==> config.mk <==
export PLATFORM = asap7
export DESIGN_NAME = ccd_line2axis
export DESIGN_NICKNAME = d
export VERILOG_FILES = /design/src/rtl/ccd_pkg.sv /design/src/rtl/ccd_sync_fifo.sv /design/src/rtl/ccd_line2axis.sv
export SDC_FILE = /design/constraint.sdc
export NUM_CORES = 1
export LEC_CHECK = 0
export BUFFER_PORTS_ARGS = -buffer_cell BUFx2_ASAP7_75t_R
export CAP_MARGIN = 5
export CORE_UTILIZATION = 60
export CORNER = WC
export CTS_CLUSTER_SIZE = 24
export DETAILED_ROUTE_END_ITERATION = 6
export PLACE_DENSITY = 0.89
export SKIP_CTS_REPAIR_TIMING = 1
export SYNTH_ARGS = -nofsm -noshare
export SYNTH_HDL_FRONTEND = slang
export SYNTH_SLANG_ARGS = --single-unit
==> constraint.sdc <==
# times in ps, capacitances in fF
create_clock -name pixel_clk -period 630 [get_ports pixel_clk]
set_input_delay 31.5 -clock pixel_clk [delete_from_list [all_inputs] [get_ports pixel_clk]]
set_output_delay 31.5 -clock pixel_clk [all_outputs]
set_load 1 [all_outputs]
==> src/rtl/ccd_pkg.sv <==
// Shared types and width helpers for the CCD line-capture blocks.
package ccd_pkg;

    // Per-beat AXIS sideband that travels with every pixel through the FIFO.
    typedef struct packed {
        logic last;
        logic user;
    } ccd_side_t;

    // Bits needed to hold the values 0..n.
    function automatic int ccd_cnt_w(input int n);
        return (n < 1) ? 1 : $clog2(n + 1);
    endfunction

    // Width of the bit-window select; never narrower than one bit.
    function automatic int ccd_sel_w(input int dw, input int ow);
        return (dw - ow < 1) ? 1 : $clog2(dw - ow + 1);
    endfunction

endpackage

==> src/rtl/ccd_sync_fifo.sv <==
// Synchronous show-ahead FIFO with a free-entry count. A write is accepted
// while full only when a read happens in the same cycle.
module ccd_sync_fifo
    import ccd_pkg::*;
#(
    parameter int WIDTH = 8,
    parameter int DEPTH = 16
) (
    input  logic                        clk,
    input  logic                        rst,
    input  logic                        wr_en,
    input  logic [WIDTH-1:0]            wr_data,
    input  logic                        rd_en,
    output logic [WIDTH-1:0]            rd_data,
    output logic                        empty,
    output logic [ccd_cnt_w(DEPTH)-1:0] free
);

    localparam int AW    = (DEPTH < 2) ? 1 : $clog2(DEPTH);
    localparam int CNT_W = ccd_cnt_w(DEPTH);

    logic [WIDTH-1:0] mem [DEPTH];
    logic [AW-1:0]    wr_ptr, rd_ptr;
    logic [CNT_W-1:0] cnt;
    logic             full, do_wr, do_rd;

    assign full    = (cnt == CNT_W'(DEPTH));
    assign empty   = (cnt == '0);
    assign free    = CNT_W'(DEPTH) - cnt;
    assign do_rd   = rd_en & ~empty;
    assign do_wr   = wr_en & (~full | do_rd);
    assign rd_data = mem[rd_ptr];

    // Storage array; no reset so it maps onto RAM.
    always_ff @(posedge clk) begin
        if (do_wr) mem[wr_ptr] <= wr_data;
    end

    // Pointers and occupancy.
    always_ff @(posedge clk) begin
        if (rst) begin
            wr_ptr <= '0;
            rd_ptr <= '0;
            cnt    <= '0;
        end else begin
            if (do_wr) wr_ptr <= wr_ptr + AW'(1);
            if (do_rd) rd_ptr <= rd_ptr + AW'(1);
            case ({do_wr, do_rd})
                2'b10:   cnt <= cnt + CNT_W'(1);
                2'b01:   cnt <= cnt - CNT_W'(1);
                default: cnt <= cnt;
            endcase
        end
    end

endmodule

==> src/rtl/ccd_line2axis.sv <==
// Linear-CCD pixel stream to AXI4-Stream packer with tlast/tuser framing,
// bit-window select and a backpressure FIFO with a one-slot tlast reserve.
// Optional dark-level subtraction: define CCD_LINE2AXIS_DARK_SUB_EN.
module ccd_line2axis
    import ccd_pkg::*;
#(
    parameter int DATA_WIDTH      = 12,
    parameter int OUT_WIDTH       = 8,
    parameter int EFFECT_COLS     = 2048,
    parameter int PRE_DUMMY_COLS  = 32,
    parameter int POST_DUMMY_COLS = 8,
    parameter int ROW_W           = 11,
    parameter int FIFO_DEPTH      = 64,
    parameter int DARK_LOG2       = 4
) (
    input  logic                                         pixel_clk,
    input  logic                                         rst,
    input  logic                                         tvalid,
    input  logic [DATA_WIDTH-1:0]                        tdata,
    input  logic [ROW_W-1:0]                             rows,
    input  logic [ccd_sel_w(DATA_WIDTH, OUT_WIDTH)-1:0]  bit_sel,
    output logic [OUT_WIDTH-1:0]                         m_axis_tdata,
    output logic                                         m_axis_tvalid,
    input  logic                                         m_axis_tready,
    output logic                                         m_axis_tlast,
    output logic                                         m_axis_tuser,
    output logic [15:0]                                  drop_cnt,
    output logic                                         short_line
);

    localparam int SEL_W   = ccd_sel_w(DATA_WIDTH, OUT_WIDTH);
    localparam int MAX_SEL = DATA_WIDTH - OUT_WIDTH;
    localparam int COL_END = PRE_DUMMY_COLS + EFFECT_COLS;
    localparam int COL_W   = ccd_cnt_w(COL_END + POST_DUMMY_COLS);
    localparam int FREE_W  = ccd_cnt_w(FIFO_DEPTH);

    // Parameter sanity checks at elaboration.
    if (OUT_WIDTH > DATA_WIDTH) begin : g_bad_width
        $error("OUT_WIDTH must not exceed DATA_WIDTH");
    end
    if (FIFO_DEPTH < 4 || (FIFO_DEPTH & (FIFO_DEPTH - 1)) != 0) begin : g_bad_depth
        $error("FIFO_DEPTH must be a power of two and at least 4");
    end
    if ((1 << DARK_LOG2) > PRE_DUMMY_COLS) begin : g_bad_dark
        $error("dark window larger than the pre-dummy region");
    end

    typedef struct packed {
        logic [OUT_WIDTH-1:0] data;
        ccd_side_t            side;
    } beat_t;

    // ---------------- line / column tracking ----------------
    logic             wait_low, tv, tv_d, eff, final_col, line_end, line_start;
    logic [COL_W-1:0] col_q;
    logic [SEL_W-1:0] bs;
    logic             had_eff;
    logic [ROW_W-1:0] row_q, rows_lat;

    // After reset, a line already in flight is ignored until tvalid drops.
    assign tv         = tvalid & ~wait_low;
    assign eff        = tv && (col_q >= COL_W'(PRE_DUMMY_COLS)) && (col_q < COL_W'(COL_END));
    assign final_col  = (col_q == COL_W'(COL_END - 1));
    assign line_end   = tv_d & ~tv;
    assign line_start = tv & ~tv_d;
    assign bs         = (bit_sel > SEL_W'(MAX_SEL)) ? SEL_W'(MAX_SEL) : bit_sel;

    // Column counter, line-edge history and the post-reset resync flag.
    always_ff @(posedge pixel_clk) begin
        if (rst) begin
            col_q    <= '0;
            tv_d     <= 1'b0;
            wait_low <= 1'b1;
        end else begin
            tv_d <= tv;
            if (!tvalid) wait_low <= 1'b0;
            if (!tv)                           col_q <= '0;
            else if (col_q != COL_W'(COL_END)) col_q <= col_q + COL_W'(1);
        end
    end

    // Row counter; the frame height is latched at the first effective pixel of row 0.
    always_ff @(posedge pixel_clk) begin
        if (rst) begin
            row_q    <= '0;
            rows_lat <= ROW_W'(1);
            had_eff  <= 1'b0;
        end else begin
            if (eff) begin
                had_eff <= 1'b1;
                if (!had_eff && row_q == '0)
                    rows_lat <= (rows == '0) ? ROW_W'(1) : rows;
            end
            if (line_end) begin
                had_eff <= 1'b0;
                if (had_eff)
                    row_q <= (row_q >= rows_lat - ROW_W'(1)) ? '0 : row_q + ROW_W'(1);
            end
        end
    end

    // ---------------- pixel conditioning ----------------
    logic                  s_eff, s_final;
    logic [DATA_WIDTH-1:0] s_data;
    logic [SEL_W-1:0]      s_bs;

`ifdef CCD_LINE2AXIS_DARK_SUB_EN
    localparam int DARK_N = 1 << DARK_LOG2;
    localparam int ACC_W  = DATA_WIDTH + DARK_LOG2;

    logic [ACC_W-1:0]      acc;
    logic [DATA_WIDTH-1:0] dark_q, dark_now;
    logic                  in_win;

    assign in_win   = tv && (col_q < COL_W'(PRE_DUMMY_COLS)) &&
                      ({1'b0, col_q} + (COL_W+1)'(DARK_N) >= (COL_W+1)'(PRE_DUMMY_COLS));
    // The first effective pixel must see this line's average, not the latched one.
    assign dark_now = (col_q == COL_W'(PRE_DUMMY_COLS)) ? DATA_WIDTH'(acc >> DARK_LOG2) : dark_q;

    // Dark accumulator, cleared on the first sample of each line.
    always_ff @(posedge pixel_clk) begin
        if (rst) begin
            acc    <= '0;
            dark_q <= '0;
        end else if (tv) begin
            acc <= ((col_q == '0) ? '0 : acc) + (in_win ? ACC_W'(tdata) : '0);
            if (col_q == COL_W'(PRE_DUMMY_COLS)) dark_q <= dark_now;
        end
    end

    // Registered clamp-at-zero subtraction stage.
    always_ff @(posedge pixel_clk) begin
        if (rst) begin
            s_eff   <= 1'b0;
            s_final <= 1'b0;
            s_data  <= '0;
            s_bs    <= '0;
        end else begin
            s_eff   <= eff;
            s_final <= final_col;
            s_data  <= (tdata > dark_now) ? tdata - dark_now : '0;
            s_bs    <= bs;
        end
    end
`else
    assign s_eff   = eff;
    assign s_final = final_col;
    assign s_data  = tdata;
    assign s_bs    = bs;
`endif

    // ---------------- staging and FIFO admission ----------------
    logic                 stg_vld, stg_last, frame_pend;
    logic [OUT_WIDTH-1:0] stg_data;
    beat_t                wr_beat, rd_beat;
    logic [FREE_W-1:0]    fifo_free;
    logic [FREE_W:0]      free_eff;
    logic                 fifo_empty, fifo_rd, fifo_wr, wr_ok;

    // A staged pixel always leaves the next cycle: either the next effective
    // pixel is behind it, or the line/effective region has ended and it is last.
    always_comb begin
        wr_beat           = '0;
        wr_beat.data      = stg_data;
        wr_beat.side.last = stg_last | ~s_eff;
        wr_beat.side.user = frame_pend;
    end

    assign fifo_rd  = m_axis_tvalid & m_axis_tready;
    assign free_eff = {1'b0, fifo_free} + (FREE_W+1)'(fifo_rd);
    // Keep one slot in reserve so a line's tlast beat can always get in.
    assign wr_ok    = wr_beat.side.last ? (free_eff >= (FREE_W+1)'(1))
                                        : (free_eff >= (FREE_W+1)'(2));
    assign fifo_wr  = stg_vld & wr_ok;

    // One-entry staging register holding the windowed pixel.
    always_ff @(posedge pixel_clk) begin
        if (rst) begin
            stg_vld  <= 1'b0;
            stg_last <= 1'b0;
            stg_data <= '0;
        end else begin
            stg_vld <= s_eff;
            if (s_eff) begin
                stg_data <= OUT_WIDTH'(s_data >> s_bs);
                stg_last <= s_final;
            end
        end
    end

    // Frame-start flag: armed at each row-0 line start, consumed by the first written beat.
    always_ff @(posedge pixel_clk) begin
        if (rst)                            frame_pend <= 1'b1;
        else if (line_start && row_q == '0) frame_pend <= 1'b1;
        else if (fifo_wr)                   frame_pend <= 1'b0;
    end

    // Drop counter and sticky short-line flag.
    always_ff @(posedge pixel_clk) begin
        if (rst) begin
            drop_cnt   <= '0;
            short_line <= 1'b0;
        end else begin
            if (stg_vld && !wr_ok && drop_cnt != 16'hFFFF) drop_cnt <= drop_cnt + 16'd1;
            if (line_end && col_q < COL_W'(COL_END))       short_line <= 1'b1;
        end
    end

    ccd_sync_fifo #(
        .WIDTH ($bits(beat_t)),
        .DEPTH (FIFO_DEPTH)
    ) u_fifo (
        .clk     (pixel_clk),
        .rst     (rst),
        .wr_en   (fifo_wr),
        .wr_data (wr_beat),
        .rd_en   (fifo_rd),
        .rd_data (rd_beat),
        .empty   (fifo_empty),
        .free    (fifo_free)
    );

    // Outputs read straight from the FIFO head, forced to zero while empty.
    assign m_axis_tvalid = ~fifo_empty;
    assign m_axis_tdata  = fifo_empty ? '0 : rd_beat.data;
    assign m_axis_tlast  = ~fifo_empty & rd_beat.side.last;
    assign m_axis_tuser  = ~fifo_empty & rd_beat.side.user;

endmodule

==> flow_metrics.env, run 1 <==
export IMPL_path_clk_slew_ps=25
export IMPL_path_class="register to output pin"
export IMPL_rows=109
export IMPL_dp_hpwl_um=7596
export IMPL_ys_seq_area_share_pct=40.11
export IMPL_gp_congestion=0.6168
export IMPL_postLayoutSetupSlackWorst_ps=-120.3
export IMPL_max_slew_margin_pct=17.64
export IMPL_grt_max_degree=74
export IMPL_synth_seq_cells=730
export IMPL_p_clk_share_pct=28.0
export IMPL_fin_crit_ps=750.3
export IMPL_die_x_um=31.74
export IMPL_grtUsageTotal_pct=13.21
export IMPL_hp_class="input port to register"
export IMPL_internal_power_w=0.001952
export IMPL_setup_viol=10
export IMPL_power_leakage_nw=7669
export IMPL_synth_main_ff_cell="DFFHQNx1"
export IMPL_cts_inserted_buffers=40
export IMPL_synth_comb_area_leader="compound AO/OA/AOI/OAI gates"
export IMPL_dr_wl_m3_um=5657
export IMPL_die_y_um=31.74
export IMPL_core_sq_um=874.1
export IMPL_synth_fa_ha_area_share_pct=0.03846
export IMPL_cts_max_path_buffers=3
export IMPL_fmax_ghz=1.333
export IMPL_p_per_area_nw_per_um2=4924
export IMPL_overflow=0
export IMPL_synth_xor_area_share_pct=0.9670
export IMPL_synth_cell_area_sq_um=530.8
export IMPL_design_die_area_sq_um=1008
export IMPL_synth_commonest_cells="NAND2x1, DFFHQNx1, OA21x2"
export IMPL_worstMarginPinSlew_ps=263.5
export IMPL_drt_total_wl_um=11550
export IMPL_crit_family="compound AO/OA/AOI/OAI gates"
export IMPL_drive_gt1_share_pct=31.97
export IMPL_slowest_stage="DFFHQNx3"
export IMPL_syn_nets=4290
export IMPL_drtIter0Drc=1207
export IMPL_cap_violations=0
export IMPL_startpoint_type="register"
export IMPL_io_pins=58
export IMPL_clock_skew_final_ps=16.13
export IMPL_hold_slack_ps=7.004
export IMPL_seqPwrFrac_pct=40.4
export IMPL_path_cells="INVx5 > BUFx6f > OA211x2 > OR3x1 > OA211x2 > AO21x1 > OA211x2 > OA21x2 > BUFx2"
export IMPL_wl_m2_um=3917
export IMPL_ctsRootBufferMaster="BUFx8"
export IMPL_yosys_area_top_type_share_pct=40.11
export IMPL_critical_path_required_ps=599
export IMPL_finalCritPeriodShare_pct=119.1
export IMPL_via_per_inst=8.351
export IMPL_synthCells=4259
export IMPL_cts_sinks=730
export IMPL_p_total_w=0.002728
export IMPL_power_frac_comb_pct=31.6
export IMPL_end_kind="output pin"
export IMPL_rsz0062_at_grt="true"
export IMPL_synthDistinctLibCells=40
export IMPL_postSynth_asyncResetShare_pct=0
export IMPL_vias=37680
export IMPL_avgSynthCellArea_sq_um=0.1246
export IMPL_violations="negative setup slack"
export IMPL_p_sw_w=0.0007686
export IMPL_ant_nets=0
export IMPL_yosys_area_share_simple_pct=24.52
export IMPL_critPathMaxFanout=32
export IMPL_cts_tree="done"
export IMPL_dr_wl_m4_um=1790
export IMPL_synth_area_leader_cell="DFFHQNx1"
export IMPL_io_buffers=57
export IMPL_yosys_warnings=1
export IMPL_finalHoldViolCount=0
export IMPL_wl_per_cell_um=2.559
export IMPL_p_sw_share_pct=28.17
export IMPL_cp_common_cell="OA211x2"
export IMPL_synth_area_top_cells="DFFHQNx1, NAND2x1, OA21x2"
export IMPL_drc=0
export IMPL_diodes=0
export IMPL_syn_to_final_growth_pct=4.390
export IMPL_htree_levels=2
export IMPL_initial_core_util_pct=60.72
export IMPL_drt_pass1_iter_count=6
export IMPL_cp_num_buf_inv=3
export IMPL_status="finished, violations left"
export IMPL_cp_arrival_ps=719
export IMPL_synthMostInstantiatedCell="NAND2x1"
export IMPL_grt_first_pass_wirelength_um=17320
export IMPL_synth_compound_area_share_pct=25.55
export IMPL_grt_pass1_vias=32620
export IMPL_nets=4240
export IMPL_ir_worst_vdd_v=0.002409
export IMPL_slew_viol_final=0
export IMPL_slowest_delay_ps=113
export IMPL_clock_latency_ps=142
## through the flow
stage / util (%) / cell area, sq um / setup TNS, ps / cells / setup WS (ps)
3_5_place_dp: 60.66 / 530.2 / -3.281 / 4379 / -3.281
2_1_floorplan: - / 530.8 / 0 / 4259 / 26.78
3_3_place_gp: 60.66 / 530.2 / 0 / 4379 / 2.765
6_report: 63.39 / 554.1 / -1138 / 4512 / -120.3
4_1_cts: 62.50 / 546.3 / -1204 / 4451 / -126.3
5_1_grt: 63.39 / 554.1 / -1297 / 4512 / -130.0
## power by group through the flow
stage	combinational, W	clock (W)	sequential [W]
floorplan	0.000692	0	0.00114
global placement	0.000819	0	0.00114
detailed placement	0.000822	0	0.00114
CTS	0.000826	0.000760	0.00110
global route	0.000884	0.000789	0.00110
finish	0.000862	0.000764	0.00110
## cell families (layout without fill, tap and decap cells)
group | count (synthesis) | count (layout)
AOI/OAI and AO/OA | 1261 | 1262
xor gates and xnor gates | 32 | 32
adders and majority gates | 1 | 1
buffers and inverters | 777 | 756
DFF | 730 | 730
and+or+nand+nor | 1458 | 1458
## sequential cells by signal, summed over array words and instances (netlist names), named ones only
register and count:
col_q 12, had_eff 1, tv_d 1, stg_last 1
u_fifo.mem 640, frame_pend 1, wait_low 1, u_fifo.rd_ptr 6
short_line 1, u_fifo.wr_ptr 6, stg_vld 1, rows_lat 11
stg_data 8, drop_cnt 16, u_fifo.cnt 7, row_q 11
## path summary, 6_finish.rpt
path,start,end,slack [ps],cells past startpoint
max,register,m_axis_tdata[2],-120,9
min,rows[0],rows_lat[0]$_SDFFE_PP1P_,7,5
max reg2reg,col_q[8]$_SDFFE_PP0N_,u_fifo.mem[14][9]$_DFFE_PP_,11,9
min reg2reg,u_fifo.mem[18][5]$_DFFE_PP_,u_fifo.mem[18][5]$_DFFE_PP_,77,1
## metal layers
layer / GRT usage (%) / up-vias / part of all wire (%)
M1: - / 14190 / -
M2: 31.79 / 20370 / 34
M3: 27.44 / 2944 / 49
M4: 3.416 / 163 / 16
M5: 1.463 / 12 / 1.5
M6: 0 / 0 / 0.095
M7: 0 / - / 0
## worst reg2reg max path, delay by kind of cell (launching register included)
kind                   cells  stage delay [ps]
AO/OA/AOI/OAI              3              164
AND/OR/NAND/NOR            3              223
flip-flops                 1               85
buffers and inverters      3              118
## cell usage in the layout (no fill, tap or decap), types with 15 or more instances in the layout
cell type and instances:
NAND2x1 733, DFFHQNx1 718, OA21x2 467, INVx1 384
OA211x2 350, AND3x1 321, AOI21x1 224, BUFx2 217
OR3x1 190, AO21x1 179, AND2x2 67, NOR2x1 45
BUFx16f 38, BUFx6f 33, XNOR2x2 27, OAI21x1 24
BUFx3 22, NAND2x2 20, OR4x1 18, OR2x2 17
AND4x1 15
## layout make-up
type / instances / area [sq um]
multi-input cells: 2753 / 272.1
fillers: 3957 / 320.0
repair buffers: 293 / 27.45
clock buffers: 61 / 14.84
flip-flops and latches: 730 / 213.2
inverters: 391 / 17.26
well taps: 273 / 7.961
clock inverters: 11 / 1.225
(Power assumes the default switching activity.)
==> run 2, diff against run 1 <==
- clock period: 630 -> 810 ps (I/O delays scaled with it)
==> run 2 against run 1 <==
The flow now finishes without violations. First-iteration DRC count shrank 9.6%. Via count shrank 2.3%. Die area did not move. Final cell count shrank 2.3%. Combinational power decreased by 25%. Total power shrank 21%. Critical path depth is 1 lower. Sequential power shrank 22%. Critical path type unchanged. Largest power group unchanged.
==> flow_metrics.env, run 2 (synthesis gave the netlist of run 1 again) <==
export IMPL_grtUsageTotal_pct=13.04
export IMPL_core_sq_um=874.1
export IMPL_path_clk_slew_ps=24
export IMPL_clock_skew_final_ps=15.96
export IMPL_wl_per_cell_um=2.557
export IMPL_nets=4134
export IMPL_postLayoutSetupSlackWorst_ps=3.118
export IMPL_design_die_area_sq_um=1008
export IMPL_hp_class="input port to register"
export IMPL_p_sw_w=0.0005907
export IMPL_p_clk_share_pct=30.0
export IMPL_seqPwrFrac_pct=40.1
export IMPL_critPathMaxFanout=94
export IMPL_post_route_util_pct=62.20
export IMPL_drt_pass1_iter_count=6
export IMPL_overflow=0
export IMPL_ant_nets=0
export IMPL_via_per_inst=8.350
export IMPL_diodes=0
export IMPL_die_x_um=31.74
export IMPL_dr_wl_m3_um=5523
export IMPL_largest_reg_flops=640
export IMPL_status="finished clean"
export IMPL_grt_pass1_vias=32030
export IMPL_cp_arrival_ps=766
export IMPL_grt_first_pass_wirelength_um=17020
export IMPL_initial_core_util_pct=60.72
export IMPL_path_cells="BUFx10 > OA211x2 > OR3x1 > AND3x1 > OR3x1 > OA211x2 > OA21x2 > BUFx2"
export IMPL_end_kind="output pin"
export IMPL_drc=0
export IMPL_fin_crit_ps=806.9
export IMPL_dp_hpwl_um=7155
export IMPL_p_sw_share_pct=27.49
export IMPL_routed_top_layer="M7"
export IMPL_cts_max_path_buffers=3
export IMPL_regMostFlops="u_fifo.mem"
export IMPL_dr_wl_m4_um=1598
export IMPL_cts_sinks=730
export IMPL_top_regs="u_fifo.mem x640, drop_cnt x16, col_q x12"
export IMPL_drt_total_wl_um=11270
export IMPL_io_buffers=57
export IMPL_slew_viol_final=0
export IMPL_path_class="register to output pin"
export IMPL_io_pins=58
export IMPL_syn_to_final_growth_pct=2.426
export IMPL_clock_latency_ps=142
export IMPL_vias=36800
export IMPL_hold_slack_ps=6.413
export IMPL_die_y_um=31.74
export IMPL_power_frac_comb_pct=30.0
export IMPL_cts_inserted_buffers=40
export IMPL_worstMarginPinSlew_ps=292.5
export IMPL_finalHoldViolCount=0
export IMPL_wl_m2_um=3820
export IMPL_p_total_w=0.002149
export IMPL_cap_violations=0
export IMPL_setup_viol=0
export IMPL_slowest_delay_ps=138
export IMPL_gp_congestion=0.5999
export IMPL_p_per_area_nw_per_um2=3953
export IMPL_grt_max_degree=95
export IMPL_startpoint_type="register"
export IMPL_htree_levels=2
export IMPL_cts_tree="done"
export IMPL_place_ws_ps=77.96
export IMPL_critical_path_required_ps=770
export IMPL_internal_power_w=0.001551
export IMPL_finalCritPeriodShare_pct=99.62
export IMPL_max_slew_margin_pct=8.582
export IMPL_rows=109
export IMPL_power_leakage_nw=7387
export IMPL_slowest_stage="DFFHQNx3"
export IMPL_drive_gt1_share_pct=29.90
export IMPL_rsz0062_at_grt="true"
export IMPL_ir_worst_vdd_v=0.002204
export IMPL_final_cell_mix="NAND2x1, DFFHQNx1, OA21x2, INVx1, OA211x2"
export IMPL_layout_commonest_cell="NAND2x1"
export IMPL_fmax_ghz=1.239
export IMPL_ctsRootBufferMaster="BUFx8"
export IMPL_drtIter0Drc=1091
run 2: worst max-delay path, delay by kind of cell (launching register included):
kind	cells	cell delay (ps)
compound gates	3	194
buf+inv	2	110
flops	1	138
simple gates	3	135
run 2: power groups by stage:
stage | Clock [W] | Combinational (W) | Sequential (W)
5_1_grt | 0.000664 | 0.000664 | 0.000860
6_report | 0.000644 | 0.000644 | 0.000861
4_1_cts | 0.000641 | 0.000631 | 0.000861
3_5_place_dp | 0 | 0.000628 | 0.000889
3_3_place_gp | 0 | 0.000626 | 0.000889
2_1_floorplan | 0 | 0.000540 | 0.000884
run 2: cell type report:
class                      count  area [sq um]
fill                        4081         330.4
inverter                     391         17.25
multi-input combinational   2752         271.1
tap                          273         7.961
clock inverter                 6        0.6124
clock buffer                  67         17.25
timing repair buffer         188         16.32
sequential                   730         213.2
run 2: final timing paths:
path                                                  start                           to  slack [ps]  depth (start not counted)
worst min register to register  u_fifo.mem[25][2]$_DFFE_PP_  u_fifo.mem[25][2]$_DFFE_PP_          78                          1
worst max-delay path                               register              m_axis_tdata[7]           3                          8
worst min-delay path                                 tvalid           stg_vld$_SDFF_PP0_           6                          4
worst max register to register       col_q[10]$_SDFFE_PP0N_   u_fifo.mem[4][9]$_DFFE_PP_          58                          9
run 2: per-layer routing:
layer	global-route usage (%)	up-vias
M6	0.1973	2
M3	26.63	2686
M2	30.66	19870
M7	0.1050	-
M5	2.211	16
M1	-	13980
M4	3.797	243
run 2: per-stage QoR:
step | TNS (ps) | std cells | area (sq um)
after floorplan | 0 | 4259 | 530.8
after global placement | 0 | 4286 | 521.9
after detailed placement | 0 | 4286 | 521.9
after CTS | -4.471 | 4359 | 539.8
after global routing | -9.361 | 4407 | 543.6
final | 0 | 4407 | 543.6
